$ cat config.mk
export PLATFORM = asap7
export DESIGN_NAME = addr_err_req_unit_flat
export DESIGN_NICKNAME = d
export VERILOG_FILES = /design/src/rtl/addr_err_req_if.sv /design/src/rtl/addr_err_req_unit.sv /design/src/flat_wrapper.sv
export SDC_FILE = /design/constraint.sdc
export NUM_CORES = 1
export LEC_CHECK = 0
export BUFFER_PORTS_ARGS = -buffer_cell BUFx2_ASAP7_75t_R
export CAP_MARGIN = 15
export CORE_MARGIN = 1.2
export CORE_UTILIZATION = 51
export CORNER = WC
export CTS_CLUSTER_DIAMETER = 25
export DETAILED_ROUTE_END_ITERATION = 6
export GPL_TIMING_DRIVEN = 1
export HOLD_SLACK_MARGIN = 6.0
export PLACE_DENSITY = 0.84
export RECOVER_POWER = 50
export SLEW_MARGIN = 5
export SYNTH_ARGS = -nofsm -noshare
export SYNTH_HDL_FRONTEND = slang
export SYNTH_SLANG_ARGS = --single-unit
$ cat constraint.sdc
# times in ps, capacitances in fF
create_clock -name clk -period 820 [get_ports clk]
set_clock_uncertainty 10 [all_clocks]
set_input_delay 164 -clock clk [delete_from_list [all_inputs] [get_ports clk]]
set_output_delay 164 -clock clk [all_outputs]
set_load 1 [all_outputs]
$ cat src/rtl/addr_err_req_if.sv
// Bus bundle between the address-check front end and the CP0 bad-address logic.
interface addr_err_req_if #(parameter int NEST_DEPTH = 2) ();
  localparam int LW = $clog2(NEST_DEPTH + 1);

  logic          if_valid;
  logic [31:0]   if_pc;
  logic          mem_valid;
  logic          mem_wr;
  logic [1:0]    mem_size;
  logic [31:0]   mem_addr;
  logic          kernel_mode;
  logic          exc_ack;
  logic          eret;
  logic          exc_req;
  logic [4:0]    exc_code;
  logic          addr_err;
  logic [31:0]   badvaddr_p;
  logic          r_p;
  logic          r_h;
  logic [LW-1:0] nest_level;
  logic          nest_ovf;

  modport master (
    output if_valid, if_pc, mem_valid, mem_wr, mem_size, mem_addr, kernel_mode, exc_ack, eret,
    input  exc_req, exc_code, addr_err, badvaddr_p, r_p, r_h, nest_level, nest_ovf
  );

  modport slave (
    input  if_valid, if_pc, mem_valid, mem_wr, mem_size, mem_addr, kernel_mode, exc_ack, eret,
    output exc_req, exc_code, addr_err, badvaddr_p, r_p, r_h, nest_level, nest_ovf
  );
endinterface

$ cat src/rtl/addr_err_req_unit.sv
// Address-error request producer: flags misaligned/privileged addresses and tracks nesting.
// state | meaning:  IDLE | watching for faults and eret;  REQ | request raised, waiting for exc_ack
module addr_err_req_unit #(
  parameter int NEST_DEPTH = 2
) (
  input logic           clk,
  input logic           rst,
  addr_err_req_if.slave bus
);
  localparam int LW = $clog2(NEST_DEPTH + 1);
  localparam logic [LW-1:0] NEST_MAX = LW'(NEST_DEPTH);
  localparam logic [4:0] ADEL = 5'd4;
  localparam logic [4:0] ADES = 5'd5;

  typedef enum logic {IDLE, REQ} state_t;

  state_t        state_q, state_n;
  logic [4:0]    code_q, code_n;
  logic [31:0]   bad_q, bad_n;
  logic [LW-1:0] nest_q, nest_n;
  logic          ovf_q, ovf_n;
  logic          addr_err_q, addr_err_n;
  logic          r_p_q, r_p_n;
  logic          r_h_q, r_h_n;
  logic          mem_mis, fetch_fault, mem_fault;

  always_comb begin
    unique case (bus.mem_size)
      2'b00:   mem_mis = 1'b0;
      2'b01:   mem_mis = bus.mem_addr[0];
      default: mem_mis = |bus.mem_addr[1:0];
    endcase
    fetch_fault = bus.if_valid & ((|bus.if_pc[1:0]) | (~bus.kernel_mode & bus.if_pc[31]));
    mem_fault   = bus.mem_valid & (mem_mis | (~bus.kernel_mode & bus.mem_addr[31]));
  end

  always_ff @(posedge clk) begin
    if (rst) begin
      state_q    <= IDLE;
      code_q     <= 5'd0;
      bad_q      <= 32'h0;
      nest_q     <= '0;
      ovf_q      <= 1'b0;
      addr_err_q <= 1'b0;
      r_p_q      <= 1'b0;
      r_h_q      <= 1'b0;
    end else begin
      state_q    <= state_n;
      code_q     <= code_n;
      bad_q      <= bad_n;
      nest_q     <= nest_n;
      ovf_q      <= ovf_n;
      addr_err_q <= addr_err_n;
      r_p_q      <= r_p_n;
      r_h_q      <= r_h_n;
    end
  end

  always_comb begin
    state_n    = state_q;
    code_n     = code_q;
    bad_n      = bad_q;
    nest_n     = nest_q;
    ovf_n      = ovf_q;
    addr_err_n = 1'b0;
    r_p_n      = 1'b0;
    unique case (state_q)
      IDLE: begin
        // The load/store belongs to the older instruction, so it outranks the fetch.
        if (mem_fault) begin
          state_n    = REQ;
          addr_err_n = 1'b1;
          bad_n      = bus.mem_addr;
          code_n     = bus.mem_wr ? ADES : ADEL;
        end else if (fetch_fault) begin
          state_n    = REQ;
          addr_err_n = 1'b1;
          bad_n      = bus.if_pc;
          code_n     = ADEL;
        end else if (bus.eret && (nest_q != '0)) begin
          nest_n = nest_q - LW'(1);
          r_p_n  = 1'b1;
        end
      end
      REQ: begin
        if (bus.exc_ack) begin
          state_n = IDLE;
          if (nest_q == NEST_MAX) ovf_n  = 1'b1;
          else                    nest_n = nest_q + LW'(1);
        end
      end
      default: state_n = IDLE;
    endcase
    r_h_n = (nest_n != '0) & ~addr_err_n & ~r_p_n;
  end

  assign bus.exc_req    = (state_q == REQ);
  assign bus.exc_code   = code_q;
  assign bus.addr_err   = addr_err_q;
  assign bus.badvaddr_p = bad_q;
  assign bus.r_p        = r_p_q;
  assign bus.r_h        = r_h_q;
  assign bus.nest_level = nest_q;
  assign bus.nest_ovf   = ovf_q;
endmodule

$ cat src/flat_wrapper.sv
// flat-port wrapper written by rule: the top's interface ports become plain ports
module addr_err_req_unit_flat 
#(
  parameter int NEST_DEPTH = 2
)
  (clk, rst, bus_if_valid, bus_if_pc, bus_mem_valid, bus_mem_wr, bus_mem_size, bus_mem_addr, bus_kernel_mode, bus_exc_ack, bus_eret, bus_exc_req, bus_exc_code, bus_addr_err, bus_badvaddr_p, bus_r_p, bus_r_h, bus_nest_level, bus_nest_ovf);
  addr_err_req_if #(.NEST_DEPTH(NEST_DEPTH)) bus_i ();
  input logic clk;
  input logic rst;
  input wire logic [$bits(bus_i.if_valid)-1:0] bus_if_valid;
  input wire logic [$bits(bus_i.if_pc)-1:0] bus_if_pc;
  input wire logic [$bits(bus_i.mem_valid)-1:0] bus_mem_valid;
  input wire logic [$bits(bus_i.mem_wr)-1:0] bus_mem_wr;
  input wire logic [$bits(bus_i.mem_size)-1:0] bus_mem_size;
  input wire logic [$bits(bus_i.mem_addr)-1:0] bus_mem_addr;
  input wire logic [$bits(bus_i.kernel_mode)-1:0] bus_kernel_mode;
  input wire logic [$bits(bus_i.exc_ack)-1:0] bus_exc_ack;
  input wire logic [$bits(bus_i.eret)-1:0] bus_eret;
  output wire logic [$bits(bus_i.exc_req)-1:0] bus_exc_req;
  output wire logic [$bits(bus_i.exc_code)-1:0] bus_exc_code;
  output wire logic [$bits(bus_i.addr_err)-1:0] bus_addr_err;
  output wire logic [$bits(bus_i.badvaddr_p)-1:0] bus_badvaddr_p;
  output wire logic [$bits(bus_i.r_p)-1:0] bus_r_p;
  output wire logic [$bits(bus_i.r_h)-1:0] bus_r_h;
  output wire logic [$bits(bus_i.nest_level)-1:0] bus_nest_level;
  output wire logic [$bits(bus_i.nest_ovf)-1:0] bus_nest_ovf;
  assign bus_i.if_valid = bus_if_valid;
  assign bus_i.if_pc = bus_if_pc;
  assign bus_i.mem_valid = bus_mem_valid;
  assign bus_i.mem_wr = bus_mem_wr;
  assign bus_i.mem_size = bus_mem_size;
  assign bus_i.mem_addr = bus_mem_addr;
  assign bus_i.kernel_mode = bus_kernel_mode;
  assign bus_i.exc_ack = bus_exc_ack;
  assign bus_i.eret = bus_eret;
  assign bus_exc_req = bus_i.exc_req;
  assign bus_exc_code = bus_i.exc_code;
  assign bus_addr_err = bus_i.addr_err;
  assign bus_badvaddr_p = bus_i.badvaddr_p;
  assign bus_r_p = bus_i.r_p;
  assign bus_r_h = bus_i.r_h;
  assign bus_nest_level = bus_i.nest_level;
  assign bus_nest_ovf = bus_i.nest_ovf;
  addr_err_req_unit #(.NEST_DEPTH(NEST_DEPTH)) u_core (.clk(clk), .rst(rst), .bus(bus_i));
endmodule
==> results.py, run 1 <==
metrics = {
    "run": {
        "maxCapViolations": 0,
    },
    "finish": {
        "antenna_cells": 0,
        "drive_above_1_share": 0.573,
        "area_delta_synth_final_pct": 32.1,
        "final_nets": 415,
        "multi_input_area_sq_um": 14.0,
        "design_area_sq_um": 38.7,
        "fin_cells": 396,
        "fillers": 314,
        "seqCellArea_sq_um": 12.0,
    },
    "setup_path": {
        "critPathCaptureType": "flop",
        "start_kind": "primary input",
        "critPathMaxFanout": 33,
        "crit_arrival_ps": 570,
        "reg2reg_from": "u_core.bus.exc_req$_SDFF_PP0_",
        "crit_type": "primary input to flop",
        "crit_required_ps": 866,
        "r2r_cells": 3,
        "r2r-end": "u_core.bus.badvaddr_p[7]$_SDFFE_PP0P_",
        "rrSetupSlack_ps": 407,
    },
    "timing": {
        "worst_slew_pin_slew_ps": 201,
        "period_share": 0.639,
        "max_freq_mhz": 1910,
        "report.final.slew_viol_count": 0,
        "setup_tns_ps": 0,
        "setup_violations": 0,
        "relSlewSlack": 0.373,
        "rsz0062_at_grt": "no",
        "finalHoldViolations": 0,
        "timing.final.ws_setup_ps": 296,
        "fin_crit_ps": 524,
    },
    "global_routing": {
        "overflow": 0,
        "grt_max_degree": 35,
        "top_usage_layer": "M2",
        "grt_usage": 0.0818,
        "grt_pass1_vias": 2340,
        "gr-usage-m2": 0.166,
        "grt_use_m4": 0.0486,
        "grt_first_pass_wirelength_um": 1040,
        "grt_util_m3": 0.139,
    },
    "drt": {
        "routed_wl_um": 660,
        "vias": 2419,
        "drt_iter0_drc": 27,
        "first_pass_iters": 4,
        "wl_per_cell_um": 1.67,
        "ant_nets": 0,
        "drc": 0,
        "wl_m3_um": 266,
        "wl_m2_um": 228,
        "m4_length_um": 93,
        "via_per_inst": 6.11,
    },
    "yosys": {
        "ys_seq_elements": 41,
        "async_reset_ff_frac": 0,
        "ys_types": 26,
        "syn_avg_cell_area_sq_um": 0.126,
        "yosysSeqAreaShare": 0.408,
        "netlist_instances": 233,
        "synth_area_sq_um": 29.3,
        "ys.flop_type": "DFFHQNx1",
        "yosysWarnings": 1,
    },
    "hold_path": {
        "hp-start": "u_core.bus.exc_code[0]$_SDFFE_PP0P_",
        "min_to": "u_core.bus.exc_code[0]$_SDFFE_PP0P_",
        "hold_class": "flop to flop",
        "min_path_cells": 2,
    },
    "power_and_ir_drop": {
        "pwr-share-seq": 0.488,
        "powerDensity_nw_per_um2": 2860,
        "irDropWorstVdd_v": 0.00101,
        "clkPwrFrac": 0.242,
        "internal_power_uw": 81.2,
        "p_leak_uw": 0.484,
        "combPwrFrac": 0.269,
        "switchingPower_uw": 29.0,
        "power.share.switching": 0.262,
    },
    "place": {
        "pre_cts_ws_ps": 218,
        "dp.cells": 388,
        "dpl.hpwl_um": 540,
        "postPlaceCellArea_sq_um": 37.9,
        "numPortBuffers": 114,
        "gp_congestion": 0.537,
    },
    "clock_tree": {
        "clock_latency_ps": 78,
        "cts.clk_slew.worst_paths_ps": 56,
        "cts_setup_buffers": 0,
        "clock_sinks": 41,
        "clockBufferDepth": 2,
        "htreeDepth": 2,
        "cts_tree": "done",
        "ctsHoldBuffers": 0,
        "numCtsBuffers": 5,
        "cts_root_buf": "BUFx2",
        "cts-resized-gates": 0,
    },
    "die": {
        "fp-row-count": 27,
        "io_pins": 118,
        "core-area_sq_um": 54.7,
        "die_h_um": 9.98,
        "start_util": 0.535,
        "chipWidth_um": 9.98,
        "die-area_sq_um": 99.6,
    },
    "outcome": {
        "status": "finished, final reports clean",
    },
}
flip-flops by register name, indices dropped and copies added, names as in the netlist:
name / flops
u_core.bus.exc_req: 1
u_core.bus.nest_ovf: 1
u_core.bus.exc_code: 2
u_core.bus.r_p: 1
u_core.bus.badvaddr_p: 32
u_core.bus.r_h: 1
u_core.bus.nest_level: 2
u_core.bus.addr_err: 1
metal layers:
metal	share of wire	up-vias
M3	0.40	201
M1	-	980
M5	0.11	0
M7	0	-
M2	0.35	1167
M6	0	0
M4	0.14	71
worst max-delay path: stages:
cell and delay [ps]:
BUFx2 20, INVx1 12, AO22x1 46, OAI21x1 97, AND2x4 57, OA21x2 99, AO22x2 67
cells in the mapped netlist (all sizes together) (2+ instances only):
master	n	area, sq um
AND4	3	0.306
DFFHQN	41	12.0
BUF	16	1.40
AOI21	2	0.233
AND3	3	0.277
NAND2	5	0.437
NOR2	2	0.175
OA21	6	0.612
AND2	34	3.03
AO22	33	4.78
AO21	37	3.24
INV	43	1.91
how the worst max path moves through the flow:
stage | from | endpoint | slack (ps) | depth (start not counted)
after global placement | bus_kernel_mode | u_core.bus.badvaddr_p[15]$_SDFFE_PP0P_ | 224 | 7
after CTS | bus_kernel_mode | u_core.bus.badvaddr_p[17]$_SDFFE_PP0P_ | 306 | 7
after floorplan | bus_kernel_mode | u_core.bus.badvaddr_p[0]$_SDFFE_PP0P_ | 363 | 7
after global routing | bus_kernel_mode | u_core.bus.badvaddr_p[1]$_SDFFE_PP0P_ | 284 | 7
final | bus_kernel_mode | u_core.bus.badvaddr_p[7]$_SDFFE_PP0P_ | 296 | 7
after detailed placement | bus_kernel_mode | u_core.bus.badvaddr_p[8]$_SDFFE_PP0P_ | 218 | 7
final cells by class:
cell class,instances,area share
multi-input combinational,132,0.361
sequential,41,0.309
timing repair buffer,115,0.217
inverter,43,0.0486
tap,54,0.0407
clock buffer,8,0.0207
tie,3,0.00339
cell usage in the layout, fill, tap and decap left out:
master,n
AND2x2,33
AND2x4,1
AND3x1,2
AND3x2,1
AND4x1,3
AND5x1,1
AO21x1,37
AO22x1,3
AO22x2,30
AOI211x1,1
AOI21x1,2
BUFx10,1
BUFx2,120
BUFx4f,2
DFFHQNx1,41
INVx1,43
NAND2x1,5
NOR2x1,2
OA21x2,6
OAI21x1,1
OAI22x1,1
OR2x2,1
OR3x1,1
TIELOx1,3
XNOR2x2,1
metrics by stage:
stage / hold WS, ps / power (uW) / utilization
after floorplan: 90.1 / 76.3 / -
after global placement: 87.3 / 85.8 / 0.693
after detailed placement: 87.5 / 86.2 / 0.693
after CTS: 87.4 / 111 / 0.708
after global routing: 85.3 / 115 / 0.707
final: 87.3 / 111 / 0.707
power groups by stage:
stage	registers (uW)	clock network, uW	logic [uW]
floorplan	55.6	0	20.7
finish	54.0	26.8	29.8
detailed placement	56.1	0	30.1
CTS	54.1	27.1	30.2
global route	54.3	28.5	31.8
global placement	56.0	0	29.7
cells by family (layout without fill, tap and decap cells):
group | after synthesis | in the layout | share of synthesized area
AO/OA/AOI/OAI | 81 | 81 | 0.318
XOR/XNOR | 1 | 1 | 0.00548
buffers and inverters | 59 | 166 | 0.113
flip-flops | 41 | 41 | 0.408
other | 1 | 3 | 0.00149
AND/OR/NAND/NOR | 50 | 50 | 0.154
(Power assumes the default switching activity.)
==> run 2, diff against run 1 <==
- CORE_UTILIZATION: 51 -> 42
- PLACE_DENSITY: 0.84 -> 0.74
- clock period: 820 -> 460 ps (I/O delays scaled with it)
==> results.py, run 2 (synthesized netlist as in run 1, its figures left out) <==
metrics = {
    "hold_path": {
        "hold_class": "primary input to flop",
    },
    "setup_path": {
        "crit_required_ps": 358,
        "crit_arrival_ps": 297,
        "crit_type": "flop to primary output",
        "start_kind": "flop",
        "critPathCaptureType": "primary output",
        "critPathMaxFanout": 7,
    },
    "clock_tree": {
        "cts-resized-gates": 0,
        "clock_latency_ps": 78,
        "numCtsBuffers": 5,
        "clockBufferDepth": 2,
        "cts_root_buf": "BUFx2",
        "cts.clk_slew.worst_paths_ps": 54,
        "cts_tree": "done",
        "cts_setup_buffers": 0,
        "clock_sinks": 41,
        "htreeDepth": 2,
        "ctsHoldBuffers": 0,
    },
    "die": {
        "start_util": 0.438,
        "die_h_um": 10.8,
        "die-area_sq_um": 116,
        "core-area_sq_um": 66.9,
        "chipWidth_um": 10.8,
        "io_pins": 118,
        "fp-row-count": 30,
    },
    "global_routing": {
        "overflow": 0,
        "grt_usage": 0.0721,
        "grt_first_pass_wirelength_um": 1060,
        "grt_pass1_vias": 2464,
        "grt_max_degree": 34,
    },
    "power_and_ir_drop": {
        "powerDensity_nw_per_um2": 5060,
        "p_leak_uw": 0.499,
        "irDropWorstVdd_v": 0.00124,
    },
    "drt": {
        "routed_wl_um": 673,
        "drt_iter0_drc": 40,
        "ant_nets": 0,
        "first_pass_iters": 2,
        "vias": 2384,
        "via_per_inst": 5.83,
        "drc": 0,
        "wl_per_cell_um": 1.65,
    },
    "place": {
        "dp.cells": 401,
        "dpl.hpwl_um": 558,
        "numPortBuffers": 114,
        "gp_congestion": 0.508,
        "postPlaceCellArea_sq_um": 38.8,
    },
    "finish": {
        "final_common_cell": "BUFx2",
        "largest_reg_flops": 32,
        "area_delta_synth_final_pct": 35.1,
        "layout.cells.most_common_list": "126 x BUFx2, 42 x INVx1, 41 x DFFHQNx1, 37 x AO21x1, 33 x AND2x2",
        "design_area_sq_um": 39.6,
        "fin_cells": 409,
        "post-route-util": 0.592,
        "final_nets": 422,
        "antenna_cells": 0,
        "fillers": 398,
        "drive_above_1_share": 0.585,
    },
    "timing": {
        "setup_tns_ps": 0,
        "report.final.slew_viol_count": 0,
        "setup_violations": 0,
        "rsz0062_at_grt": "no",
        "worst_slew_pin_slew_ps": 97.7,
        "max_freq_mhz": 2510,
        "fin_crit_ps": 399,
        "period_share": 0.867,
        "relSlewSlack": 0.695,
        "finalHoldViolations": 0,
    },
    "run": {
        "maxCapViolations": 0,
    },
    "outcome": {
        "status": "finished, final reports clean",
    },
}
[run 2: cell types whose count changed in the layout (fill, tap and decap cells not counted), sizes merged]
cell,previous run,this run
BUF,123,130
[run 2: where the power goes]
group	switching [uW]	internal (uW)	total [uW]	leakage, uW
clock network	24.9	24.6	49.5	0.0141
registers	2.61	93.3	96.0	0.111
logic	23.7	30.6	54.7	0.374
total	51.3	148	200	0.499
[run 2: worst paths after layout]
check             slack, ps                                     end  cells after the start                                   start
setup reg to reg         90               u_core.bus.r_h$_SDFF_PP0_                      5           u_core.bus.exc_req$_SDFF_PP0_
setup / recovery         61                             bus_exc_req                      2           u_core.bus.exc_req$_SDFF_PP0_
hold / removal           20               u_core.bus.r_h$_SDFF_PP0_                      2                                     rst
hold reg to reg          87  u_core.bus.badvaddr_p[10]$_SDFFE_PP0P_                      2  u_core.bus.badvaddr_p[10]$_SDFFE_PP0P_
[run 2: final cells by class]
type	count	area, sq um	share of cell area
Clock buffer	8	0.846	0.0214
Tie cell	3	0.131	0.00331
Timing Repair Buffer	122	9.04	0.228
Inverter	43	1.90	0.0479
Multi-Input combinational cell	132	14.0	0.353
Tap cell	60	1.75	0.0442
Sequential cell	41	12.0	0.302
[run 2: per-stage QoR]
step                setup slack (ps)  hold slack [ps]  total power [uW]
CTS                             75.0             17.3               202
detailed placement              26.2             87.3               155
global route                    43.2             13.4               208
floorplan                       75.0             75.0               136
finish                          61.4             20.2               200
global placement                29.5             87.8               155
[run 2: worst max-delay path: stages, from the launching register on]
cell,delay [ps]
DFFHQNx1,122
INVx1,53
BUFx2,43
[run 2: layer usage]
layer / vias to the layer above / track usage / wire length (um)
M7: - / 0 / 0
M6: 0 / 0 / 0
M5: 0 / 0.0514 / 71
M4: 66 / 0.0385 / 84
M3: 144 / 0.127 / 273
M2: 1180 / 0.141 / 244
M1: 994 / - / -
==> run 3, diff against run 2 <==
- CORE_UTILIZATION: 42 -> 44
- CTS_BUF_LIST: unset -> BUFx8_ASAP7_75t_R
- PLACE_DENSITY: 0.74 -> 0.77
- SLEW_MARGIN: 5 -> unset
==> results.py, run 3 (synthesized netlist as in run 1, its figures left out) <==
metrics = {
    "drt": {
        "routed_wl_um": 664,
        "drt_iter0_drc": 34,
        "wl_per_cell_um": 1.64,
        "via_per_inst": 5.92,
        "vias": 2399,
        "drc": 0,
        "ant_nets": 0,
        "first_pass_iters": 2,
    },
    "setup_path": {
        "crit_arrival_ps": 298,
        "crit_required_ps": 358,
        "r2r-end": "u_core.bus.r_h$_SDFF_PP0_",
        "critPathCaptureType": "primary output",
        "reg2reg_from": "u_core.bus.exc_req$_SDFF_PP0_",
        "critPathMaxFanout": 10,
        "crit_type": "flop to primary output",
        "start_kind": "flop",
        "r2r_cells": 5,
        "rrSetupSlack_ps": 76,
    },
    "timing": {
        "rsz0062_at_grt": "no",
        "max_freq_mhz": 2500,
        "period_share": 0.870,
        "worst_slew_pin_slew_ps": 171,
        "fin_crit_ps": 400,
        "setup_tns_ps": 0,
        "setup_violations": 0,
        "report.final.slew_viol_count": 0,
        "finalHoldViolations": 0,
        "relSlewSlack": 0.465,
    },
    "power_and_ir_drop": {
        "powerDensity_nw_per_um2": 5380,
        "switchingPower_uw": 52.7,
        "clkPwrFrac": 0.291,
        "p_leak_uw": 0.506,
        "power.share.switching": 0.247,
        "internal_power_uw": 160,
        "pwr-share-seq": 0.455,
        "combPwrFrac": 0.254,
        "irDropWorstVdd_v": 0.00178,
    },
    "finish": {
        "drive_above_1_share": 0.582,
        "post-route-util": 0.626,
        "layout.cells.most_common_list": "117 x BUFx2, 43 x INVx1, 41 x DFFHQNx1, 37 x AO21x1, 34 x AND2x2",
        "area_delta_synth_final_pct": 35.5,
        "antenna_cells": 0,
        "fillers": 386,
        "final_common_cell": "BUFx2",
        "final_nets": 420,
        "largest_reg_flops": 32,
    },
    "run": {
        "maxCapViolations": 0,
    },
    "die": {
        "start_util": 0.462,
        "die_h_um": 10.6,
        "chipWidth_um": 10.6,
        "core-area_sq_um": 63.4,
        "die-area_sq_um": 111,
        "io_pins": 118,
        "fp-row-count": 29,
    },
    "global_routing": {
        "grt_pass1_vias": 2351,
        "grt_max_degree": 34,
        "grt_usage": 0.0731,
        "overflow": 0,
        "grt_first_pass_wirelength_um": 1040,
    },
    "place": {
        "numPortBuffers": 114,
        "dpl.hpwl_um": 533,
        "gp_congestion": 0.528,
    },
    "hold_path": {
        "hold_class": "primary input to flop",
        "min_path_cells": 2,
        "hp-start": "rst",
        "min_to": "u_core.bus.r_h$_SDFF_PP0_",
    },
    "clock_tree": {
        "cts_root_buf": "BUFx8",
        "cts-resized-gates": 0,
        "cts_tree": "done",
        "htreeDepth": 2,
        "clockBufferDepth": 2,
        "clock_sinks": 41,
        "numCtsBuffers": 5,
        "cts_setup_buffers": 0,
        "clock_latency_ps": 66,
        "ctsHoldBuffers": 0,
        "cts.clk_slew.worst_paths_ps": 22,
    },
    "outcome": {
        "status": "finished, final reports clean",
    },
}
run 3: cell types whose count changed in the layout (fill, tap and decap cells not counted), sizes merged:
cell / previous run / this run
BUF: 130 / 126
INV: 43 / 45
run 3: area by class of cell:
class | count | area (sq um) | share of cell area
Sequential cell | 41 | 12.0 | 0.301
Tap cell | 58 | 1.69 | 0.0426
Tie cell | 3 | 0.131 | 0.00331
Clock inverter | 2 | 0.117 | 0.00294
Multi-Input combinational cell | 132 | 13.9 | 0.351
Inverter | 43 | 1.90 | 0.0477
Timing Repair Buffer | 120 | 8.94 | 0.225
Clock buffer | 6 | 1.05 | 0.0264
run 3: worst max-delay path, cell delays in order (launching register included):
cell      delay (ps)
DFFHQNx1         129
INVx1             56
BUFx2             45
run 3: worst max path at each step:
stage | startpoint | to | slack, ps | depth (start not counted)
after detailed placement | bus_if_pc[1] | u_core.bus.badvaddr_p[18]$_SDFFE_PP0P_ | 22 | 8
after floorplan | bus_kernel_mode | u_core.bus.badvaddr_p[0]$_SDFFE_PP0P_ | 75 | 7
after global routing | u_core.bus.exc_req$_SDFF_PP0_ | bus_exc_req | 46 | 2
after global placement | bus_if_pc[1] | u_core.bus.badvaddr_p[18]$_SDFFE_PP0P_ | 26 | 8
after CTS | u_core.bus.exc_req$_SDFF_PP0_ | bus_exc_req | 74 | 2
final | u_core.bus.exc_req$_SDFF_PP0_ | bus_exc_req | 60 | 2
run 3: metrics by stage:
| step | setup WS (ps) | std cells | cell area [sq um] | hold WS, ps | power (uW) |
|---|---|---|---|---|---|
| final | 59.7 | 405 | 39.7 | 41.4 | 214 |
| after global routing | 46.2 | 405 | 39.7 | 41.7 | 221 |
| after CTS | 73.9 | 405 | 39.8 | 40.7 | 215 |
| after detailed placement | 21.5 | 397 | 38.6 | 87.3 | 155 |
| after global placement | 26.5 | 397 | 38.6 | 87.5 | 154 |
| after floorplan | 75.0 | 235 | 29.4 | 75.0 | 136 |
run 3: power groups by stage:
stage                     Sequential (uW)  Clock [uW]  Combinational, uW
after CTS                            97.2        63.1               55.2
after floorplan                      99.0           0               36.8
after global placement               99.8           0               54.5
final                                97.1        62.1               54.3
after global routing                 97.4        65.9               57.7
after detailed placement             99.9           0               54.8
run 3: layer usage:
layer  GRT usage  vias to the layer above  routed length, um
M1             -                      990                  -
M2         0.151                     1162                252
M3         0.120                      188                250
M4        0.0530                       59                105
M5        0.0399                        0                 56
M6             0                        0                  0
M7             0                        -                  0
